This run uses the ASAP7 PDK with modified .lib files. The gates' delay, capacitance and power values were changed, so the results differ from those of the original ASAP7. The other PDK files (.lef, .gds, wire RC) are unchanged.

==> src/rtl/mips_pkg.sv <==
// Shared definitions for the MIPS front end.
// Holds the instruction-fetch FSM encoding, the default reset PC, the
// instruction field bit positions and a word-alignment helper.
package mips_pkg;

  localparam int DATA_W = 32;

  typedef enum logic [1:0] {
    ST_IDLE  = 2'd0,
    ST_FETCH = 2'd1,
    ST_ISSUE = 2'd2
  } fetch_state_e;

  localparam logic [DATA_W-1:0] RESET_PC_DEFAULT = 32'h0000_0000;

  // Instruction field positions
  localparam int OPCODE_MSB = 31;
  localparam int OPCODE_LSB = 26;
  localparam int FUNCT_MSB  = 5;
  localparam int FUNCT_LSB  = 0;
  localparam int JIDX_MSB   = 25;
  localparam int JIDX_LSB   = 0;
  localparam int JIDX_W     = JIDX_MSB - JIDX_LSB + 1;

  // Every PC value is a word address; low two bits are forced to zero.
  function automatic logic [DATA_W-1:0] word_align(input logic [DATA_W-1:0] addr);
    return {addr[DATA_W-1:2], 2'b00};
  endfunction

endpackage

==> src/rtl/instr_fetch_unit_next_pc_sel.sv <==
// next_pc_sel: combinational next-PC selection for the fetch stage.
// Ports:
//   pc_plus4  - address following the issued instruction
//   instr_idx - jump index field of the issued instruction
//   imm_ext   - sign-extended branch immediate (word offset)
//   jmp       - jump decode
//   branch    - branch decode
//   zero      - ALU zero flag
//   next_pc   - selected next PC (jump > taken branch > sequential)
module next_pc_sel
  import mips_pkg::*;
(
  input  logic [DATA_W-1:0]        pc_plus4,
  input  logic [JIDX_W-1:0]        instr_idx,
  input  logic signed [DATA_W-1:0] imm_ext,
  input  logic                     jmp,
  input  logic                     branch,
  input  logic                     zero,
  output logic [DATA_W-1:0]        next_pc
);

  // Jump keeps the region bits of the sequential address.
  function automatic logic [DATA_W-1:0] jump_target(input logic [DATA_W-1:0] seq,
                                                    input logic [JIDX_W-1:0] idx);
    return {seq[DATA_W-1:DATA_W-4], idx, 2'b00};
  endfunction

  // Word offset scaled to bytes; the carry out of bit 31 is dropped so
  // targets wrap modulo 2^32.
  function automatic logic [DATA_W-1:0] branch_target(input logic [DATA_W-1:0] seq,
                                                      input logic signed [DATA_W-1:0] imm);
    logic signed [DATA_W-1:0] byte_off;
    byte_off = imm <<< 2;
    return word_align(seq + DATA_W'(unsigned'(byte_off)));
  endfunction

  always_comb begin
    next_pc = word_align(pc_plus4);
    if (jmp) begin
      next_pc = jump_target(pc_plus4, instr_idx);
    end else if (branch && zero) begin
      next_pc = branch_target(pc_plus4, imm_ext);
    end
  end

endmodule

==> src/rtl/instr_fetch_unit.sv <==
// instr_fetch_unit: instruction-fetch stage of the MIPS core.
// Owns the PC, fetches from instruction memory over req/ack and presents
// the fetched word downstream over valid/ready. The next PC is resolved
// from jmp/branch/zero/imm_ext on the edge that retires the instruction.
// Ports:
//   clk, rst_n               - clock, asynchronous active-low reset
//   imem_req/addr/ack/rdata  - instruction memory handshake
//   instr, opcode, funct     - issued instruction and its decode fields
//   pc, pc_plus4             - address of current instruction and successor
//   instr_valid/instr_ready  - downstream handshake
//   jmp, branch, zero, imm_ext - resolved control for the issued instruction
module instr_fetch_unit
  import mips_pkg::*;
#(
  parameter logic [31:0] RESET_PC = RESET_PC_DEFAULT
) (
  input  logic        clk,
  input  logic        rst_n,
  output logic        imem_req,
  output logic [31:0] imem_addr,
  input  logic        imem_ack,
  input  logic [31:0] imem_rdata,
  output logic [31:0] instr,
  output logic [5:0]  opcode,
  output logic [5:0]  funct,
  output logic [31:0] pc,
  output logic [31:0] pc_plus4,
  output logic        instr_valid,
  input  logic        instr_ready,
  input  logic        jmp,
  input  logic        branch,
  input  logic        zero,
  input  logic [31:0] imm_ext
);

  fetch_state_e      state_q, state_d;
  logic [DATA_W-1:0] pc_q, pc_d;
  logic [DATA_W-1:0] instr_q, instr_d;
  logic [DATA_W-1:0] next_pc;
  logic              fetch_done;
  logic              issue_done;

  assign fetch_done = (state_q == ST_FETCH) && imem_ack;
  assign issue_done = (state_q == ST_ISSUE) && instr_ready;

  // State and datapath registers
  always_ff @(posedge clk or negedge rst_n) begin
    if (!rst_n) begin
      state_q <= ST_IDLE;
    end else begin
      state_q <= state_d;
    end
  end

  always_ff @(posedge clk or negedge rst_n) begin
    if (!rst_n) begin
      pc_q    <= word_align(RESET_PC);
      instr_q <= '0;
    end else begin
      pc_q    <= pc_d;
      instr_q <= instr_d;
    end
  end

  // Next-state logic
  always_comb begin
    state_d = state_q;
    unique case (state_q)
      ST_IDLE:  state_d = ST_FETCH;
      ST_FETCH: if (imem_ack) state_d = ST_ISSUE;
      ST_ISSUE: if (instr_ready) state_d = ST_FETCH;
      default:  state_d = ST_IDLE;
    endcase
  end

  // Datapath updates: instr only on capture, pc only on retire
  always_comb begin
    instr_d = instr_q;
    pc_d    = pc_q;
    if (fetch_done) begin
      instr_d = imem_rdata;
    end
    if (issue_done) begin
      pc_d = next_pc;
    end
  end

  // Outputs decoded from registered state only
  always_comb begin
    imem_req    = (state_q == ST_FETCH);
    instr_valid = (state_q == ST_ISSUE);
  end

  assign imem_addr = pc_q;
  assign pc        = pc_q;
  assign pc_plus4  = pc_q + 32'd4;
  assign instr     = instr_q;
  assign opcode    = instr_q[OPCODE_MSB:OPCODE_LSB];
  assign funct     = instr_q[FUNCT_MSB:FUNCT_LSB];

  next_pc_sel u_next_pc_sel (
    .pc_plus4  (pc_plus4),
    .instr_idx (instr_q[JIDX_MSB:JIDX_LSB]),
    .imm_ext   (imm_ext),
    .jmp       (jmp),
    .branch    (branch),
    .zero      (zero),
    .next_pc   (next_pc)
  );

endmodule
==> config.mk <==
export PLATFORM = asap7
export DESIGN_NAME = instr_fetch_unit
export DESIGN_NICKNAME = d
export VERILOG_FILES = /design/src/rtl/mips_pkg.sv /design/src/rtl/instr_fetch_unit_next_pc_sel.sv /design/src/rtl/instr_fetch_unit.sv
export SDC_FILE = /design/constraint.sdc
export NUM_CORES = 1
export LEC_CHECK = 0
export BC_NLDM_LIB_FILES = /design/modified/asap7sc7p5t_AO_RVT_FF_nldm_211120.lib /design/modified/asap7sc7p5t_INVBUF_RVT_FF_nldm_220122.lib /design/modified/asap7sc7p5t_OA_RVT_FF_nldm_211120.lib /design/modified/asap7sc7p5t_SIMPLE_RVT_FF_nldm_211120.lib /design/modified/asap7sc7p5t_SEQ_RVT_FF_nldm_220123.lib
export BUFFER_PORTS_ARGS = -buffer_cell BUFx2_ASAP7_75t_R
export CAP_MARGIN = 10
export CORE_AREA = 1 1 17.6 17.8
export CORNER = BC
export DETAILED_ROUTE_END_ITERATION = 8
export DIE_AREA = 0 0 18.6 18.8
export GPL_ROUTABILITY_DRIVEN = 0
export SYNTH_ARGS = -nofsm -noshare
export SYNTH_HDL_FRONTEND = slang
export SYNTH_SLANG_ARGS = --single-unit
==> constraint.sdc <==
# times in ps, capacitances in fF
create_clock -name clk -period 1230 [get_ports clk]
set_clock_uncertainty 10 [all_clocks]
set_input_delay 184.5 -clock clk [delete_from_list [all_inputs] [get_ports clk]]
set_output_delay 184.5 -clock clk [all_outputs]
set_load 1 [all_outputs]
==> asap7_excerpts/config.mk <==
# Some lines of asap7/config.mk
# A value set with ?= is a default, which the design's own settings replace.
export DONT_USE_CELLS          = *x1p*_ASAP7* *xp*_ASAP7*
export DONT_USE_CELLS          += SDF* ICG*
export MIN_ROUTING_LAYER       ?= M2
export MIN_CLK_ROUTING_LAYER   ?= M4
export MAX_ROUTING_LAYER       ?= M7
==> asap7_excerpts/tech.lef <==
# Some lines of asap7/lef/asap7_tech_1x_201209.lef
LAYER M1
  TYPE ROUTING ;
  DIRECTION VERTICAL ;
  PITCH 0.036 ;
  WIDTH 0.018 ;
END M1
LAYER M2
  TYPE ROUTING ;
  DIRECTION HORIZONTAL ;
  WIDTH 0.018 ;
  PITCH 0.045 0.036 ;
END M2
LAYER M3
  TYPE ROUTING ;
  DIRECTION VERTICAL ;
  PITCH 0.036 ;
  WIDTH 0.018 ;
END M3
LAYER M4
  TYPE ROUTING ;
  DIRECTION HORIZONTAL ;
  PITCH 0.048 ;
  WIDTH 0.024 ;
END M4
LAYER M5
  TYPE ROUTING ;
  DIRECTION VERTICAL ;
  PITCH 0.048 ;
  WIDTH 0.024 ;
END M5
LAYER M6
  TYPE ROUTING ;
  DIRECTION HORIZONTAL ;
  PITCH 0.064 ;
  WIDTH 0.032 ;
END M6
LAYER M7
  TYPE ROUTING ;
  DIRECTION VERTICAL ;
  PITCH 0.064 ;
  WIDTH 0.032 ;
  TYPE ROUTING ;
  DIRECTION VERTICAL ;
END M7
# Some lines of asap7/lef/asap7sc7p5t_28_R_1x_220121a.lef
SITE asap7sc7p5t
  CLASS CORE ;
  SIZE 0.054 BY 0.270 ;
END asap7sc7p5t
==> asap7_excerpts/setRC.tcl <==
# Some lines of asap7/setRC.tcl
# kohm/um and fF/um, for estimates until the routed wires are extracted.
set_layer_rc -layer M2 -resistance 4.62311E-02 -capacitance 1.84542E-01
set_layer_rc -layer M3 -resistance 3.63251E-02 -capacitance 1.53955E-01
set_layer_rc -layer M4 -resistance 2.03083E-02 -capacitance 1.89434E-01
set_layer_rc -layer M5 -resistance 1.93005E-02 -capacitance 1.71593E-01
set_layer_rc -layer M6 -resistance 1.18619E-02 -capacitance 1.76146E-01
set_layer_rc -layer M7 -resistance 1.25311E-02 -capacitance 1.47030E-01
set_wire_rc -signal -resistance 3.23151E-02 -capacitance 1.73323E-01
set_wire_rc -clock -resistance 5.13971E-02 -capacitance 1.44549E-01
==> asap7_excerpts/modified/cells.lib <==
/* modified .lib: these are not the original PDK's values */
/* Excerpt of the modified library that the flow read. It holds, for a selection of cell families,
   the type with the most instances after synthesis of the first run. Some cells of the worst setup
   path after synthesis of the first run are included. Delay tables are given for some arcs of that
   path, cut to the rows and columns near its slews and loads. Where several tables fit an arc's
   edges, the slowest sets its delay; tables that set no delay on this path are left out. Further
   tables are examples, with their first few index points only. Units and nominal conditions, the
   same in each file, are given once. Everything else is left out. */
/* /design/modified/asap7sc7p5t_AO_RVT_FF_nldm_211120.lib (modified) */
library (asap7sc7p5t_AO_RVT_FF_nldm_211120) {
  delay_model : table_lookup;
  capacitive_load_unit (1,ff);
  leakage_power_unit : "1pW";
  time_unit : "1ps";
  voltage_unit : "1V";
  nom_voltage : 0.77;
  lu_table_template (delay_template_7x7_x1) {
    variable_1 : input_net_transition;
    variable_2 : total_output_net_capacitance;
  }
  power_lut_template (power_template_7x7_x1) {
    variable_1 : input_transition_time;
    variable_2 : total_output_net_capacitance;
  }
  cell (AO21x1_ASAP7_75t_R) {
    area : 0.08748;
    leakage_power () {
      value : 97.598;
    }
    pin (Y) {
      direction : output;
      function : "(A1 * A2) + (B)";
      internal_power () {
        related_pin : "B";
        when : "(!A1 * !A2)";
        rise_power (power_template_7x7_x1) {
          index_1 ("5, 10, 20");
          index_2 ("0.72, 1.44");
          values ( \
            "0.0896854, 0.0939046", \
            "0.085379, 0.0888509", \
            "0.0828576, 0.0860047" \
          );
        }
      }
    }
    pin (A1) {
      direction : input;
      capacitance : 0.688209;
      rise_capacitance : 0.688209;
      fall_capacitance : 0.678873;
    }
    pin (A2) {
      direction : input;
      capacitance : 0.703932;
      rise_capacitance : 0.703932;
      fall_capacitance : 0.703741;
    }
    pin (B) {
      direction : input;
      capacitance : 0.704254;
      rise_capacitance : 0.695768;
      fall_capacitance : 0.704254;
    }
  }
  cell (AOI21x1_ASAP7_75t_R) {
    area : 0.11664;
    pin (Y) {
      direction : output;
      function : "(!A1 * !B) + (!A2 * !B)";
      timing () {
        related_pin : "A1";
        timing_sense : negative_unate;
        timing_type : combinational;
        cell_fall (delay_template_7x7_x1) {
          index_1 ("10, 20, 40");
          index_2 ("0.36, 0.72");
          values ( \
            "9.34773, 10.6125", \
            "11.6507, 13.2416", \
            "14.4657, 16.5563" \
          );
        }
      }
    }
    pin (A1) {
      direction : input;
      capacitance : 1.37617;
      rise_capacitance : 1.35784;
      fall_capacitance : 1.37617;
    }
    pin (A2) {
      direction : input;
      capacitance : 1.20964;
      rise_capacitance : 1.20861;
      fall_capacitance : 1.20964;
    }
    pin (B) {
      direction : input;
      capacitance : 1.3782;
      rise_capacitance : 1.3782;
      fall_capacitance : 1.37543;
    }
  }
}
/* /design/modified/asap7sc7p5t_INVBUF_RVT_FF_nldm_220122.lib (modified) */
library (asap7sc7p5t_INVBUF_RVT_FF_nldm_211120) {
  lu_table_template (delay_template_7x7_x1) {
    variable_1 : input_net_transition;
    variable_2 : total_output_net_capacitance;
  }
  cell (BUFx2_ASAP7_75t_R) {
    area : 0.0729;
    leakage_power () {
      value : 49.5778;
    }
    pin (Y) {
      direction : output;
      function : "A";
      timing () {
        related_pin : "A";
        timing_sense : positive_unate;
        timing_type : combinational;
        cell_rise (delay_template_7x7_x1) {
          index_1 ("5, 10, 20");
          index_2 ("1.44, 2.88, 5.76");
          values ( \
            "11.293, 13.3283, 16.9373", \
            "12.65, 14.6801, 18.2912", \
            "15.0548, 17.0722, 20.6742" \
          );
        }
      }
    }
    pin (A) {
      direction : input;
      capacitance : 0.755925;
      rise_capacitance : 0.755925;
      fall_capacitance : 0.755485;
    }
  }
  cell (INVx1_ASAP7_75t_R) {
    area : 0.04374;
    leakage_power () {
      value : 25.7668;
    }
    pin (Y) {
      direction : output;
      function : "!A";
      timing () {
        related_pin : "A";
        timing_sense : negative_unate;
        timing_type : combinational;
        cell_rise (delay_template_7x7_x1) {
          index_1 ("5, 10");
          index_2 ("0.72, 1.44, 2.88");
          values ( \
            "4.37585, 6.03971, 9.29781", \
            "5.62111, 7.45655, 10.7" \
          );
        }
      }
    }
    pin (A) {
      direction : input;
      capacitance : 1.0119;
      rise_capacitance : 1.01184;
      fall_capacitance : 1.0119;
    }
  }
}
/* /design/modified/asap7sc7p5t_OA_RVT_FF_nldm_211120.lib (modified) */
library (asap7sc7p5t_OA_RVT_FF_nldm_211120) {
  lu_table_template (delay_template_7x7_x1) {
    variable_1 : input_net_transition;
    variable_2 : total_output_net_capacitance;
  }
  cell (OA211x2_ASAP7_75t_R) {
    area : 0.11664;
    leakage_power () {
      value : 60.4285;
    }
    pin (Y) {
      direction : output;
      function : "(A1 * B * C) + (A2 * B * C)";
    }
    pin (A1) {
      direction : input;
      capacitance : 0.622341;
      rise_capacitance : 0.617135;
      fall_capacitance : 0.622341;
    }
    pin (A2) {
      direction : input;
      capacitance : 0.655982;
      rise_capacitance : 0.655577;
      fall_capacitance : 0.655982;
    }
    pin (B) {
      direction : input;
      capacitance : 0.50257;
      rise_capacitance : 0.50257;
      fall_capacitance : 0.494835;
    }
    pin (C) {
      direction : input;
      capacitance : 0.51435;
      rise_capacitance : 0.51435;
      fall_capacitance : 0.505013;
    }
  }
  cell (OA21x2_ASAP7_75t_R) {
    area : 0.10206;
    pin (Y) {
      direction : output;
      function : "(A1 * B) + (A2 * B)";
      timing () {
        related_pin : "A1";
        timing_sense : positive_unate;
        timing_type : combinational;
        cell_fall (delay_template_7x7_x1) {
          index_1 ("10, 20, 40");
          index_2 ("2.88, 5.76");
          values ( \
            "27.313, 32.7933", \
            "30.2276, 35.6678", \
            "34.9577, 40.5697" \
          );
        }
      }
    }
    pin (A1) {
      direction : input;
      capacitance : 0.711111;
      rise_capacitance : 0.701638;
      fall_capacitance : 0.711111;
    }
    pin (A2) {
      direction : input;
      capacitance : 0.745763;
      rise_capacitance : 0.745763;
      fall_capacitance : 0.745684;
    }
    pin (B) {
      direction : input;
      capacitance : 0.731769;
      rise_capacitance : 0.731769;
      fall_capacitance : 0.72364;
    }
  }
}
/* /design/modified/asap7sc7p5t_SIMPLE_RVT_FF_nldm_211120.lib (modified) */
library (asap7sc7p5t_SIMPLE_RVT_FF_nldm_250407) {
  lu_table_template (delay_template_7x7) {
    variable_1 : input_net_transition;
    variable_2 : total_output_net_capacitance;
  }
  power_lut_template (power_template_7x7) {
    variable_1 : input_transition_time;
    variable_2 : total_output_net_capacitance;
  }
  cell (AND2x2_ASAP7_75t_R) {
    area : 0.08748;
    cell_leakage_power : 86.82;
    leakage_power () {
      value : 86.82;
    }
    pin (Y) {
      direction : output;
      function : "(A * B)";
      timing () {
        related_pin : "A";
        timing_sense : positive_unate;
        timing_type : combinational;
        cell_rise (delay_template_7x7) {
          index_1 ("5, 10, 20");
          index_2 ("1.44, 2.88");
          values ( \
            "12.021, 14.0794", \
            "12.8234, 14.8798", \
            "14.2554, 16.3227" \
          );
        }
      }
    }
    pin (A) {
      direction : input;
      capacitance : 0.797393;
      rise_capacitance : 0.797393;
      fall_capacitance : 0.781473;
    }
    pin (B) {
      direction : input;
      capacitance : 0.813586;
      rise_capacitance : 0.812356;
      fall_capacitance : 0.813586;
    }
  }
  cell (FAx1_ASAP7_75t_R) {
    area : 0.20412;
    pin (CON) {
      direction : output;
      function : "(!A * !B) + (!A * !CI) + (!B * !CI)";
      timing () {
        related_pin : "CI";
        timing_sense : negative_unate;
        timing_type : combinational;
        when : "(!A * B)";
        cell_rise (delay_template_7x7) {
          index_1 ("10, 20");
          index_2 ("2.88, 5.76");
          values ( \
            "28.0191, 43.9009", \
            "31.2755, 47.2153" \
          );
        }
      }
    }
    pin (SN) {
      direction : output;
      function : "(A * B * !CI) + (A * !B * CI) + (!A * B * CI) + (!A * !B * !CI)";
    }
    pin (A) {
      direction : input;
      capacitance : 2.28847;
      rise_capacitance : 2.28847;
      fall_capacitance : 2.28637;
    }
    pin (B) {
      direction : input;
      capacitance : 2.51102;
      rise_capacitance : 2.50736;
      fall_capacitance : 2.51102;
    }
    pin (CI) {
      direction : input;
      capacitance : 1.84944;
      rise_capacitance : 1.84692;
      fall_capacitance : 1.84944;
    }
  }
  cell (MAJx2_ASAP7_75t_R) {
    area : 0.13122;
    cell_leakage_power : 156.212;
    leakage_power () {
      value : 156.212;
    }
    pin (Y) {
      direction : output;
      function : "(A * B) + (A * C) + (B * C)";
    }
    pin (A) {
      direction : input;
      capacitance : 0.7393;
      rise_capacitance : 0.7393;
      fall_capacitance : 0.738957;
    }
    pin (B) {
      direction : input;
      capacitance : 1.40078;
      rise_capacitance : 1.38841;
      fall_capacitance : 1.40078;
    }
    pin (C) {
      direction : input;
      capacitance : 1.20631;
      rise_capacitance : 1.20345;
      fall_capacitance : 1.20631;
    }
  }
  cell (NAND2x1_ASAP7_75t_R) {
    area : 0.08748;
    cell_leakage_power : 39.4323;
    leakage_power () {
      value : 39.4323;
    }
    pin (Y) {
      direction : output;
      function : "(!A) + (!B)";
      timing () {
        related_pin : "A";
        timing_sense : negative_unate;
        timing_type : combinational;
        cell_rise (delay_template_7x7) {
          index_1 ("10, 20, 40");
          index_2 ("2.88, 5.76, 11.52");
          values ( \
            "19.0052, 28.521, 47.3744", \
            "23.2674, 32.8004, 51.7051", \
            "30.8508, 41.5276, 60.4326" \
          );
        }
      }
    }
    pin (A) {
      direction : input;
      capacitance : 1.51057;
      rise_capacitance : 1.51057;
      fall_capacitance : 1.46343;
    }
    pin (B) {
      direction : input;
      capacitance : 1.51277;
      rise_capacitance : 1.51052;
      fall_capacitance : 1.51277;
    }
  }
  cell (NOR2x1_ASAP7_75t_R) {
    area : 0.08748;
    cell_leakage_power : 25.2301;
    leakage_power () {
      value : 25.2301;
    }
    pin (Y) {
      direction : output;
      function : "(!A * !B)";
    }
    pin (A) {
      direction : input;
      capacitance : 1.1657;
      rise_capacitance : 1.12644;
      fall_capacitance : 1.1657;
    }
    pin (B) {
      direction : input;
      capacitance : 1.18148;
      rise_capacitance : 1.18148;
      fall_capacitance : 1.17939;
    }
  }
  cell (NOR3x2_ASAP7_75t_R) {
    area : 0.2916;
    pin (Y) {
      direction : output;
      function : "(!A * !B * !C)";
      timing () {
        related_pin : "B";
        timing_sense : negative_unate;
        timing_type : combinational;
        cell_rise (delay_template_7x7) {
          index_1 ("20, 40, 80");
          index_2 ("1.44, 2.88");
          values ( \
            "17.5665, 21.2806", \
            "20.8781, 25.4361", \
            "24.5571, 30.6017" \
          );
        }
      }
    }
    pin (A) {
      direction : input;
      capacitance : 3.1035;
      rise_capacitance : 3.1035;
      fall_capacitance : 3.09225;
    }
    pin (B) {
      direction : input;
      capacitance : 3.03392;
      rise_capacitance : 2.92783;
      fall_capacitance : 3.03392;
    }
    pin (C) {
      direction : input;
      capacitance : 2.81611;
      rise_capacitance : 2.70166;
      fall_capacitance : 2.81611;
    }
  }
  cell (OR3x1_ASAP7_75t_R) {
    area : 0.08748;
    cell_leakage_power : 56.7892;
    leakage_power () {
      value : 56.7892;
    }
    pin (Y) {
      direction : output;
      function : "(A) + (B) + (C)";
    }
    pin (A) {
      direction : input;
      capacitance : 0.843267;
      rise_capacitance : 0.843267;
      fall_capacitance : 0.841682;
    }
    pin (B) {
      direction : input;
      capacitance : 0.791011;
      rise_capacitance : 0.775883;
      fall_capacitance : 0.791011;
    }
    pin (C) {
      direction : input;
      capacitance : 0.833686;
      rise_capacitance : 0.81678;
      fall_capacitance : 0.833686;
    }
  }
  cell (OR3x2_ASAP7_75t_R) {
    area : 0.10206;
    pin (Y) {
      direction : output;
      function : "(A) + (B) + (C)";
      timing () {
        related_pin : "B";
        timing_sense : positive_unate;
        timing_type : combinational;
        cell_fall (delay_template_7x7) {
          index_1 ("5, 10, 20");
          index_2 ("1.44, 2.88, 5.76");
          values ( \
            "30.834, 34.6064, 40.6907", \
            "32.2049, 35.9719, 42.063", \
            "35.1006, 38.8575, 44.9521" \
          );
        }
      }
    }
    pin (A) {
      direction : input;
      capacitance : 0.844397;
      rise_capacitance : 0.844397;
      fall_capacitance : 0.843061;
    }
    pin (B) {
      direction : input;
      capacitance : 0.790943;
      rise_capacitance : 0.775667;
      fall_capacitance : 0.790943;
    }
    pin (C) {
      direction : input;
      capacitance : 0.829996;
      rise_capacitance : 0.813175;
      fall_capacitance : 0.829996;
    }
  }
  cell (TIEHIx1_ASAP7_75t_R) {
    area : 0.04374;
    cell_leakage_power : 0.769713;
    leakage_power () {
      value : 0.769713;
    }
    pin (H) {
      direction : output;
      function : "1";
    }
  }
  cell (XNOR2x2_ASAP7_75t_R) {
    area : 0.16038;
    cell_leakage_power : 142.016;
    leakage_power () {
      value : 142.016;
    }
    pin (Y) {
      direction : output;
      function : "(A * B) + (!A * !B)";
      timing () {
        related_pin : "A";
        timing_sense : non_unate;
        timing_type : combinational;
        cell_rise (delay_template_7x7) {
          index_1 ("5, 10");
          index_2 ("1.44, 2.88, 5.76");
          values ( \
            "20.9427, 23.2327, 27.3442", \
            "22.1096, 24.4051, 28.5125" \
          );
        }
      }
      internal_power () {
        related_pin : "B";
        rise_power (power_template_7x7) {
          index_1 ("5, 10, 20");
          index_2 ("1.44, 2.88");
          values ( \
            "0.832819, 0.845962", \
            "0.824863, 0.83722", \
            "0.82004, 0.832644" \
          );
        }
      }
    }
    pin (A) {
      direction : input;
      capacitance : 1.4502;
      rise_capacitance : 1.44161;
      fall_capacitance : 1.4502;
    }
    pin (B) {
      direction : input;
      capacitance : 1.35922;
      rise_capacitance : 1.35922;
      fall_capacitance : 1.23041;
    }
  }
}
/* /design/modified/asap7sc7p5t_SEQ_RVT_FF_nldm_220123.lib (modified) */
library (asap7sc7p5t_SEQ_RVT_FF_nldm_220123) {
  lu_table_template (delay_template_7x7) {
    variable_1 : input_net_transition;
    variable_2 : total_output_net_capacitance;
  }
  power_lut_template (passive_power_template_7x1) {
    variable_1 : input_transition_time;
  }
  cell (DFFASRHQNx1_ASAP7_75t_R) {
    area : 0.37908;
    leakage_power () {
      value : 163.977;
    }
    pin (QN) {
      direction : output;
      function : "IQN";
      timing () {
        related_pin : "CLK";
        timing_sense : non_unate;
        timing_type : rising_edge;
        cell_rise (delay_template_7x7) {
          index_1 ("5, 10");
          index_2 ("0.72, 1.44, 2.88");
          values ( \
            "53.1992, 58.2852, 66.6798", \
            "55.381, 60.4814, 68.8801" \
          );
        }
      }
    }
    pin (CLK) {
      direction : input;
      capacitance : 0.674224;
      rise_capacitance : 0.674224;
      fall_capacitance : 0.673964;
      internal_power () {
        when : "(!D * !RESETN * !SETN * !QN)";
        rise_power (passive_power_template_7x1) {
          index_1 ("5, 10");
          values ( \
            "0.24084, 0.237355" \
          );
        }
      }
    }
    pin (D) {
      direction : input;
      capacitance : 0.835395;
      rise_capacitance : 0.835395;
      fall_capacitance : 0.831485;
    }
    pin (RESETN) {
      direction : input;
      capacitance : 1.0759;
      rise_capacitance : 1.0759;
      fall_capacitance : 1.07241;
    }
    pin (SETN) {
      direction : input;
      capacitance : 1.56038;
      rise_capacitance : 1.55723;
      fall_capacitance : 1.56038;
    }
    ff (IQN,IQNN) {
      clear : "!SETN";
      clocked_on : "CLK";
      next_state : "!D";
      preset : "!RESETN";
    }
  }
}
# results with the modified .lib
# Cells and area after synthesis of the first run, for the excerpt's cell types
# cell_type n total_area_um2
set synth_cells_by_type {}
lappend synth_cells_by_type {INVx1 113 4.943}
lappend synth_cells_by_type {AO21x1 80 6.998}
lappend synth_cells_by_type {BUFx2 79 5.759}
lappend synth_cells_by_type {XNOR2x2 65 10.425}
lappend synth_cells_by_type {DFFASRHQNx1 64 24.261}
lappend synth_cells_by_type {NAND2x1 52 4.549}
lappend synth_cells_by_type {NOR2x1 51 4.461}
lappend synth_cells_by_type {AND2x2 38 3.324}
lappend synth_cells_by_type {OR3x1 36 3.149}
lappend synth_cells_by_type {OA211x2 31 3.616}
lappend synth_cells_by_type {OA21x2 28 2.858}
lappend synth_cells_by_type {MAJx2 20 2.624}
lappend synth_cells_by_type {AOI21x1 18 2.100}
lappend synth_cells_by_type {OR3x2 6 0.612}
lappend synth_cells_by_type {NOR3x2 3 0.875}
lappend synth_cells_by_type {FAx1 2 0.408}
lappend synth_cells_by_type {TIEHIx1 1 0.044}
lappend synth_cells_by_type {{other types (39)} 214 26.740}
lappend synth_cells_by_type {total 901 107.746}

# Cell delays on the worst setup path before layout of the first run
# No wires, ideal clock.
dict set report synth_launch {
  path_type {input-to-reg}
  input_arrival_ps 184.5
}
# cell_type arc edge_in_out input_slew_ps fanout output_load_fF arc_delay_ps out_arrival_ps
set synth_path_arcs {}
lappend synth_path_arcs {NAND2x1 {B -> Y} {rise -> fall} 0.0 1 1.85 7.4 191.9}
lappend synth_path_arcs {FAx1 {CI -> CON} {fall -> rise} 14.5 3 3.40 32.3 224.3}
lappend synth_path_arcs {FAx1 {CI -> CON} {rise -> fall} 57.1 3 3.01 36.8 261.0}
lappend synth_path_arcs {AO211x2 {C -> Y} {fall -> fall} 49.3 1 0.57 32.7 293.7}
lappend synth_path_arcs {AO32x1 {A3 -> Y} {fall -> fall} 9.1 2 1.40 34.7 328.4}
lappend synth_path_arcs {AO221x1 {B2 -> Y} {fall -> fall} 16.5 2 2.31 38.5 366.8}
lappend synth_path_arcs {NAND2x1 {A -> Y} {fall -> rise} 22.7 4 3.55 26.5 393.4}
lappend synth_path_arcs {AOI21x1 {A1 -> Y} {rise -> fall} 35.3 1 0.62 15.2 408.6}
lappend synth_path_arcs {OA211x2 {A1 -> Y} {fall -> fall} 18.3 2 1.94 34.8 443.4}
lappend synth_path_arcs {OA21x2 {A1 -> Y} {fall -> fall} 16.7 3 3.10 29.7 473.1}
lappend synth_path_arcs {OA31x2 {A2 -> Y} {fall -> fall} 16.3 3 2.98 29.3 502.4}
lappend synth_path_arcs {OR3x2 {B -> Y} {fall -> fall} 18.1 2 1.99 36.0 538.4}
lappend synth_path_arcs {OA211x2 {C -> Y} {fall -> fall} 14.9 1 3.03 44.5 582.8}
lappend synth_path_arcs {NOR3x2 {B -> Y} {fall -> rise} 20.3 1 0.84 16.1 598.9}
dict set report synth_path_end {
  arrival_ps 598.9
  required_time_ps 1196.8
  slack_ps 597.9
}

# results with the modified .lib
==> results.py, run 1 <==
metrics = {
    "place": {
        "numPortBuffers": 204,
        "dp_hpwl_um": 2160,
    },
    "power_and_ir_drop": {
        "swShare_pct": 53.6,
        "power_switching_w": 0.000421,
        "irDropWorstVdd_uv": 1660,
        "p_per_area_nw_per_um2": 6350,
        "p_leak_nw": 59.3,
        "p_int_w": 0.000365,
        "combPwrFrac_pct": 68.9,
        "clkPwrFrac_pct": 9.7,
        "finalPower_w": 0.000786,
        "p_seq_share_pct": 21.4,
    },
    "detailed_routing": {
        "drt_iter0_drc": 159,
        "drc": 0,
        "drt_wl_total_um": 2750,
        "viasPerCell": 7.17,
        "drtPass1Iterations": 4,
        "final_antenna_net_count": 0,
        "via_count": 8732,
        "post_drt_wl_per_cell_um": 2.26,
    },
    "critical_path": {
        "end_kind": "output port",
        "crit_start": "imem_addr[2]$_DFFE_PN0P_",
        "cp_max_fo": 29,
        "path_cells": "OR4x1, BUFx3, OR5x1, NOR2x1, AND3x1, AND2x2, XNOR2x2, BUFx2",
        "crit_type": "reg2out",
        "crit_required_ps": 1036,
        "crit-reg2reg-launch": "imem_addr[2]$_DFFE_PN0P_",
        "start_kind": "register",
        "critPathSlowestCell": "DFFASRHQNx1",
        "slowest_delay_ps": 111,
        "arrival_ps": 496,
    },
    "synthesis": {
        "synth_compound_area_share_pct": 23.8,
        "syn_area_um2": 108,
        "synthXorXnorAreaFrac_pct": 10.6,
        "async_flop_share_pct": 100,
        "yosysSeqAreaShare_pct": 22.5,
        "synth-seq-cells": 64,
        "synth_flop_cell": "DFFASRHQNx1",
        "syn_inst": 901,
        "synth_adder_area_share_pct": 2.81,
        "ys_warn_count": 1,
        "synth_comb_area_leader": "simple AND/OR/NAND/NOR gates",
        "synthSimpleGateAreaFrac_pct": 28.2,
        "syn_avg_cell_area_um2": 0.120,
        "synth_cell_types": 56,
    },
    "clock_network": {
        "cts_hold_buf": 0,
        "cts_tree": "built",
        "path_clk_slew_ps": 20,
        "cts_buffer_depth": 2,
        "htreeDepth": 3,
        "cts_buffers": 9,
        "cts.sinks": 64,
        "post_cts_resized": 0,
        "postCtsSetupRepairBufs": 0,
        "cts_root_buf": "BUFx4",
        "clock_latency_ps": 46,
    },
    "timing": {
        "finalCritPeriodShare_pct": 56.1,
        "hold_violations": 0,
        "tns_ps": 0,
        "max-slew-margin-rel_pct": 24.1,
        "rsz0062_at_grt": "no",
        "worst_pin_slew_ps": 243,
        "min_period_ps": 690,
        "max_freq_ghz": 1.45,
        "setup_viol": 0,
        "final_max_slew_viol_count": 0,
    },
    "grt": {
        "grt_overflow_total": 0,
        "grt-busiest-layer": "M2",
        "grt_pass1_wl_um": 4110,
        "grtUsageTotal_pct": 9.26,
        "grt_pass1_vias": 7941,
        "gr-usage-m3_pct": 17.5,
        "gr-usage-m4_pct": 3.32,
        "grt_use_m2_pct": 22.2,
        "grt_max_degree": 66,
    },
    "finish": {
        "final_core_util_pct": 45.5,
        "syn_to_final_growth_pct": 14.8,
        "final_common_cell": "BUFx2",
        "layout-drive-gt1-share_pct": 44.5,
        "fillCellCount": 1530,
        "n_antenna_cell": 0,
        "fin_nets": 1164,
        "final_cell_mix": "BUFx2, INVx1, AO21x1, XNOR2x2",
    },
    "floorplan": {
        "fp.dieH_um": 18.8,
        "num_rows": 61,
        "start_util_pct": 39.6,
        "ios": 213,
        "die-area_um2": 350,
        "coreArea_um2": 272,
        "die_w_um": 18.6,
    },
    "min_path": {
        "hold_path_class": "reg2reg",
        "hp-start": "imem_addr[26]$_DFFE_PN0P_",
    },
    "run_status": {
        "status": "completed",
    },
    "job": {
        "cap_violations": 0,
    },
}
-- per-stage QoR --
stage          hold WS [ps]  setup slack [ps]  cells  instance area, µm²
2_1_floorplan          56.3               598    969                 111
3_3_place_gp           66.9               539   1202                 121
3_5_place_dp           67.5               537   1202                 121
4_1_cts                67.6               555   1218                 124
5_1_grt                69.6               538   1218                 124
6_report               68.0               540   1218                 124
-- per-layer routing --
metal	routed length, µm	share of wire, %
M4	296	11
M5	108	3.9
M2	1100	40
M7	0	0
M6	0	0
M3	1240	45
-- sequential cells by signal, summed over array words and instances, names as in the netlist --
register,count
state_q,2
instr,32
imem_addr,30
-- final timing paths --
check / to / slack (ps) / cells past startpoint
hold / removal: imem_addr[26]$_DFFE_PN0P_ / 68 / 2
hold reg to reg: imem_addr[26]$_DFFE_PN0P_ / 68 / 2
min in group asynchronous: imem_addr[14]$_DFFE_PN0P_ / 123 / 1
setup / recovery: pc_plus4[31] / 540 / 8
max in group asynchronous: instr[22]$_DFFE_PN0P_ / 995 / 2
setup reg to reg: imem_addr[31]$_DFFE_PN0P_ / 575 / 13
-- final cells by class --
| type | instances | area, µm² | area share, % |
|---|---|---|---|
| multi-input cells | 625 | 70.5 | 56.9 |
| flip-flops and latches | 64 | 24.3 | 19.6 |
| repair buffers | 208 | 15.2 | 12.3 |
| inverters | 113 | 4.94 | 3.99 |
| well taps | 122 | 3.56 | 2.87 |
| tie cells | 70 | 3.06 | 2.47 |
| clock buffers | 13 | 2.00 | 1.61 |
| clock inverters | 3 | 0.248 | 0.200 |
-- synth_stat cells (15+ instances only) --
cell,number,area share (%)
OR3x1,36,2.9
NOR2x1,51,4.1
NAND2x1,52,4.2
OA21x2,28,2.7
OAI21x1,15,1.6
AO21x1,80,6.5
BUFx2,79,5.3
XNOR2x2,65,9.7
AND3x1,38,3.1
OA211x2,31,3.4
AND2x2,38,3.1
MAJx2,20,2.4
INVx1,113,4.6
AOI21x1,18,1.9
OR2x2,16,1.3
DFFASRHQNx1,64,23
-- worst max-delay path: cells and delay by family, from the launching register on --
kind | cells | cell delay (ps)
xor gates and xnor gates | 1 | 30
buffers and inverters | 2 | 42
DFF | 1 | 111
and+or+nand+nor | 5 | 234
-- cells by family (layout without fill, tap and decap cells) --
logic type,Yosys count,count (layout)
DFF,64,64
other,2,70
and+or+nand+nor,312,312
AOI/OAI and AO/OA,220,220
buffers and inverters,210,337
xor gates and xnor gates,71,71
adders and majority gates,22,22
-- power by group through the flow --
stage	registers [W]	logic [W]	clock network, W
floorplan	0.000139	0.000469	0
global placement	0.000169	0.000540	0
detailed placement	0.000170	0.000541	0
CTS	0.000168	0.000543	0.0000777
global route	0.000172	0.000566	0.0000801
finish	0.000168	0.000541	0.0000765
Power figures use the tool's default switching activity.
==> inputs of run 2 (changes only) <==
PLACE_DENSITY = 0.65   (was default)
clock period = 630 ps   (was 1230 ps; I/O delays follow)
# results with the modified .lib
==> run 2 against run 1 <==
Highest routed layer unchanged. Die area did not move. Combinational power grew 110%. Worst setup slack lost 500 ps. Sequential share of layout area is 0.26 points lower. Routed wire length is 1.4% higher. Via count grew 1.7%. Final area increased by 1.3%.
==> results.py, run 2 (synthesized netlist as in run 1, its figures left out) <==
metrics = {
    "run_status": {
        "status": "completed",
    },
    "grt": {
        "grt_overflow_total": 0,
        "grt_max_degree": 66,
        "grt_pass1_vias": 8329,
        "grt-busiest-layer": "M2",
        "gr-usage-m3_pct": 18.5,
        "grt_pass1_wl_um": 4210,
        "gr-usage-m4_pct": 2.89,
        "grt_use_m2_pct": 22.0,
        "grtUsageTotal_pct": 9.46,
    },
    "clock_network": {
        "cts.sinks": 64,
        "post_cts_resized": 0,
        "htreeDepth": 3,
        "cts_root_buf": "BUFx4",
        "cts_tree": "built",
        "cts_hold_buf": 0,
        "postCtsSetupRepairBufs": 0,
        "path_clk_slew_ps": 18,
        "clock_latency_ps": 45,
        "cts_buffer_depth": 2,
        "cts_buffers": 9,
    },
    "finish": {
        "final_cell_area_um2": 125,
        "final_common_cell": "BUFx2",
        "final_core_util_pct": 46.1,
        "largest_register_ffs": 32,
        "n_antenna_cell": 0,
        "layout-drive-gt1-share_pct": 45.5,
        "fin_nets": 1183,
        "fin_cells": 1237,
        "final_cell_mix": "BUFx2, INVx1, AO21x1, XNOR2x2",
        "syn_to_final_growth_pct": 16.4,
    },
    "critical_path": {
        "path_cells": "OR3x4, OR3x1, OR3x2, AO21x2, AO22x2, OR4x1, OA211x2, OA21x2, OA31x2, OR3x2, OA211x2, NOR3x2",
        "start_kind": "register",
        "slowest_delay_ps": 85,
        "ff2ff_setup_slack_ps": 36,
        "crit_type": "reg2reg",
        "cp_max_fo": 9,
        "critPathTopFamily": "simple AND/OR/NAND/NOR gates",
        "end_kind": "register",
        "arrival_ps": 608,
        "crit_required_ps": 644,
        "critPathSlowestCell": "DFFASRHQNx1",
        "critPathBufInv": 0,
    },
    "detailed_routing": {
        "final_antenna_net_count": 0,
        "post_drt_wl_per_cell_um": 2.25,
        "drt_iter0_drc": 125,
        "via_count": 8884,
        "drc": 0,
        "drt_wl_total_um": 2790,
        "drtPass1Iterations": 4,
        "viasPerCell": 7.18,
    },
    "timing": {
        "min_period_ps": 594,
        "max_freq_ghz": 1.68,
        "layout_setup_ws_ps": 35.8,
        "tns_ps": 0,
        "rsz0062_at_grt": "no",
        "final_max_slew_viol_count": 0,
        "max-slew-margin-rel_pct": 33.4,
        "worst_pin_slew_ps": 213,
        "hold_violations": 0,
        "finalCritPeriodShare_pct": 94.3,
        "setup_viol": 0,
    },
    "floorplan": {
        "start_util_pct": 39.6,
        "die-area_um2": 350,
        "ios": 213,
        "num_rows": 61,
        "fp.dieH_um": 18.8,
        "die_w_um": 18.6,
        "coreArea_um2": 272,
    },
    "min_path": {
        "hold_path_class": "in2async",
    },
    "power_and_ir_drop": {
        "irDropWorstVdd_uv": 3440,
        "p_leak_nw": 60.3,
        "p_per_area_nw_per_um2": 12400,
    },
    "place": {
        "numPortBuffers": 204,
        "placed_cell_area_um2": 123,
        "dp_slack_ps": 38.5,
        "dp.cells": 1221,
        "dp_hpwl_um": 2180,
    },
    "job": {
        "cap_violations": 0,
    },
}
-- run 2: area by class of cell --
cell class	count	area, µm²
sequential	64	24.3
tie	70	3.06
inverter	113	4.94
fill	1560	147
clock buffer	14	2.07
tap	122	3.56
timing repair buffer	227	16.9
multi-input combinational	625	70.5
clock inverter	2	0.117
-- run 2: worst paths after layout --
| check | to | start | depth (start not counted) |
|---|---|---|---|
| min in group clk | instr[2]$_DFFE_PN0P_ | imem_rdata[2] | 2 |
| hold / removal | imem_addr[16]$_DFFE_PN0P_ | rst_n | 1 |
| hold reg to reg | imem_addr[26]$_DFFE_PN0P_ | imem_addr[26]$_DFFE_PN0P_ | 2 |
| setup reg to reg | imem_addr[31]$_DFFE_PN0P_ | imem_addr[17]$_DFFE_PN0P_ | 12 |
| setup / recovery | imem_addr[31]$_DFFE_PN0P_ | imem_addr[17]$_DFFE_PN0P_ | 12 |
| max in group asynchronous | instr[26]$_DFFE_PN0P_ | rst_n | 2 |
-- run 2: stage by stage --
step	hold WS (ps)	power [W]
6_report	38.9	0.00155
5_1_grt	40.4	0.00162
4_1_cts	42.3	0.00156
3_5_place_dp	65.8	0.00141
3_3_place_gp	65.0	0.00141
2_1_floorplan	56.3	0.00119
-- run 2: power by group --
group,switching (W),total [W],internal (W)
logic,0.000649,0.00113,0.000476
clock network,0.0000770,0.000143,0.0000661
registers,0.0000998,0.000285,0.000185
total,0.000826,0.00155,0.000727
-- run 2: layer usage --
layer | wire, µm | part of all wire, %
M2 | 1100 | 39
M3 | 1280 | 46
M4 | 287 | 10
M5 | 124 | 4.4
M6 | 0 | 0
M7 | 0 | 0
==> inputs of run 3 (changes only) <==
CORE_AREA = 0.8 0.8 17.4 17.6   (was 1 1 17.6 17.8)
DIE_AREA = 0 0 18.2 18.4   (was 0 0 18.6 18.8)
# results with the modified .lib
==> run 3 against run 2 <==
Final area down 0.62%. First-iteration DRC count grew 55%. Flip-flop and latch count unchanged. Critical endpoint is now imem_addr[30]$_DFFE_PN0P_.
==> results.py, run 3 (synthesized netlist as in run 1, its figures left out) <==
metrics = {
    "timing": {
        "max_freq_ghz": 1.63,
        "rsz0062_at_grt": "no",
        "final_max_slew_viol_count": 0,
        "setup_viol": 0,
        "min_period_ps": 612,
        "worst_pin_slew_ps": 237,
        "hold_violations": 0,
        "tns_ps": 0,
        "layout_setup_ws_ps": 18.1,
        "finalCritPeriodShare_pct": 97.1,
        "max-slew-margin-rel_pct": 26.1,
    },
    "detailed_routing": {
        "via_count": 8935,
        "drtPass1Iterations": 4,
        "post_drt_wl_per_cell_um": 2.17,
        "drt_iter0_drc": 194,
        "drt_wl_total_um": 2690,
        "final_antenna_net_count": 0,
        "drc": 0,
        "viasPerCell": 7.22,
    },
    "finish": {
        "final_common_cell": "BUFx2",
        "fin_nets": 1183,
        "final_cell_area_um2": 125,
        "n_antenna_cell": 0,
        "final_cell_mix": "BUFx2, INVx1, AO21x1, XNOR2x2",
        "final_core_util_pct": 44.9,
        "layout-drive-gt1-share_pct": 45.5,
        "syn_to_final_growth_pct": 15.7,
        "largest_register_ffs": 32,
    },
    "place": {
        "placed_cell_area_um2": 123,
        "dp_slack_ps": 22.0,
        "numPortBuffers": 204,
        "dp_hpwl_um": 2090,
    },
    "clock_network": {
        "cts_buffers": 9,
        "htreeDepth": 3,
        "cts_hold_buf": 0,
        "cts_root_buf": "BUFx4",
        "cts_tree": "built",
        "cts_buffer_depth": 2,
        "path_clk_slew_ps": 18,
        "clock_latency_ps": 45,
        "postCtsSetupRepairBufs": 0,
        "cts.sinks": 64,
        "post_cts_resized": 0,
    },
    "critical_path": {
        "r2r-end": "imem_addr[30]$_DFFE_PN0P_",
        "cp_max_fo": 25,
        "start_kind": "register",
        "worstRegToRegCells": 13,
        "critPathTopFamily": "compound AO/OA/AOI/OAI gates",
        "path_depth": 13,
        "path_cells": "OR4x2, BUFx6f, NOR3x2, OR2x2, MAJx2, OA211x2, NOR3x1, AO221x2, AO21x1, AO21x2, OA211x2, OR3x1, XNOR2x2",
        "critPathBufInv": 1,
        "crit-reg2reg-launch": "imem_addr[3]$_DFFE_PN0P_",
        "end_kind": "register",
        "critPathSlowestCell": "DFFASRHQNx1",
        "ff2ff_setup_slack_ps": 18,
        "arrival_ps": 627,
        "crit_required_ps": 645,
        "cpMostUsedCell": "OA211x2",
        "slowest_delay_ps": 88,
        "crit_type": "reg2reg",
    },
    "grt": {
        "grt_max_degree": 66,
        "grtUsageTotal_pct": 9.64,
        "grt_pass1_vias": 8030,
        "grt_pass1_wl_um": 4110,
        "grt_overflow_total": 0,
    },
    "job": {
        "cap_violations": 0,
    },
    "run_status": {
        "status": "completed",
    },
    "floorplan": {
        "die-area_um2": 335,
        "die_w_um": 18.2,
        "num_rows": 62,
        "fp.dieH_um": 18.4,
        "coreArea_um2": 278,
        "start_util_pct": 38.8,
        "ios": 213,
    },
    "power_and_ir_drop": {
        "irDropWorstVdd_uv": 3220,
        "p_leak_nw": 59.8,
        "p_per_area_nw_per_um2": 12100,
    },
    "min_path": {
        "hold_path_class": "in2async",
    },
}
-- run 3: changes by cell type in the layout (fill, tap and decap cells not counted), sizes merged --
cell / change
BUF: -5
INV: +4
-- run 3: through the flow --
step	power, W	hold slack (ps)	cells
floorplan	0.00119	56.3	969
global placement	0.00140	61.5	1223
detailed placement	0.00140	61.5	1223
CTS	0.00152	40.2	1238
global route	0.00158	35.3	1238
finish	0.00151	36.4	1238
-- run 3: area by class of cell --
type                       count  area [µm²]
clock inverter                 6       0.423
sequential                    64        24.3
timing repair buffer         227        16.9
fill                        1523         153
tie                           70        3.06
clock buffer                   9       0.919
multi-input combinational    625        70.5
inverter                     113        4.94
tap                          124        3.62
-- run 3: worst max path at each step --
stage	start	to	slack, ps
final	imem_addr[3]$_DFFE_PN0P_	imem_addr[30]$_DFFE_PN0P_	18
after global routing	imem_addr[3]$_DFFE_PN0P_	imem_addr[30]$_DFFE_PN0P_	5
after CTS	imem_addr[3]$_DFFE_PN0P_	imem_addr[30]$_DFFE_PN0P_	18
after detailed placement	imem_addr[3]$_DFFE_PN0P_	imem_addr[30]$_DFFE_PN0P_	22
after global placement	imem_addr[3]$_DFFE_PN0P_	imem_addr[30]$_DFFE_PN0P_	24
after floorplan	imem_addr[2]$_DFFE_PN0P_	imem_addr[31]$_DFFE_PN0P_	74
-- run 3: power by group --
| group | total (W) | switching [W] | internal [W] | leakage [nW] |
|---|---|---|---|---|
| registers | 0.000288 | 0.000103 | 0.000185 | 6.43 |
| clock network | 0.000108 | 0.0000772 | 0.0000310 | 0.609 |
| logic | 0.00112 | 0.000640 | 0.000475 | 52.8 |
-- run 3: metal layers --
metal  routed length (µm)  part of all wire, %  vias to the layer above  track usage [%]
M1                      -                    -                     3375                -
M2                   1070                   40                     4857             23.1
M3                   1230                   46                      580             18.4
M4                    289                   11                      123             3.50
M5                     96                  3.6                        0             2.41
M6                      0                    0                        0                0
M7                      0                    0                        -                0
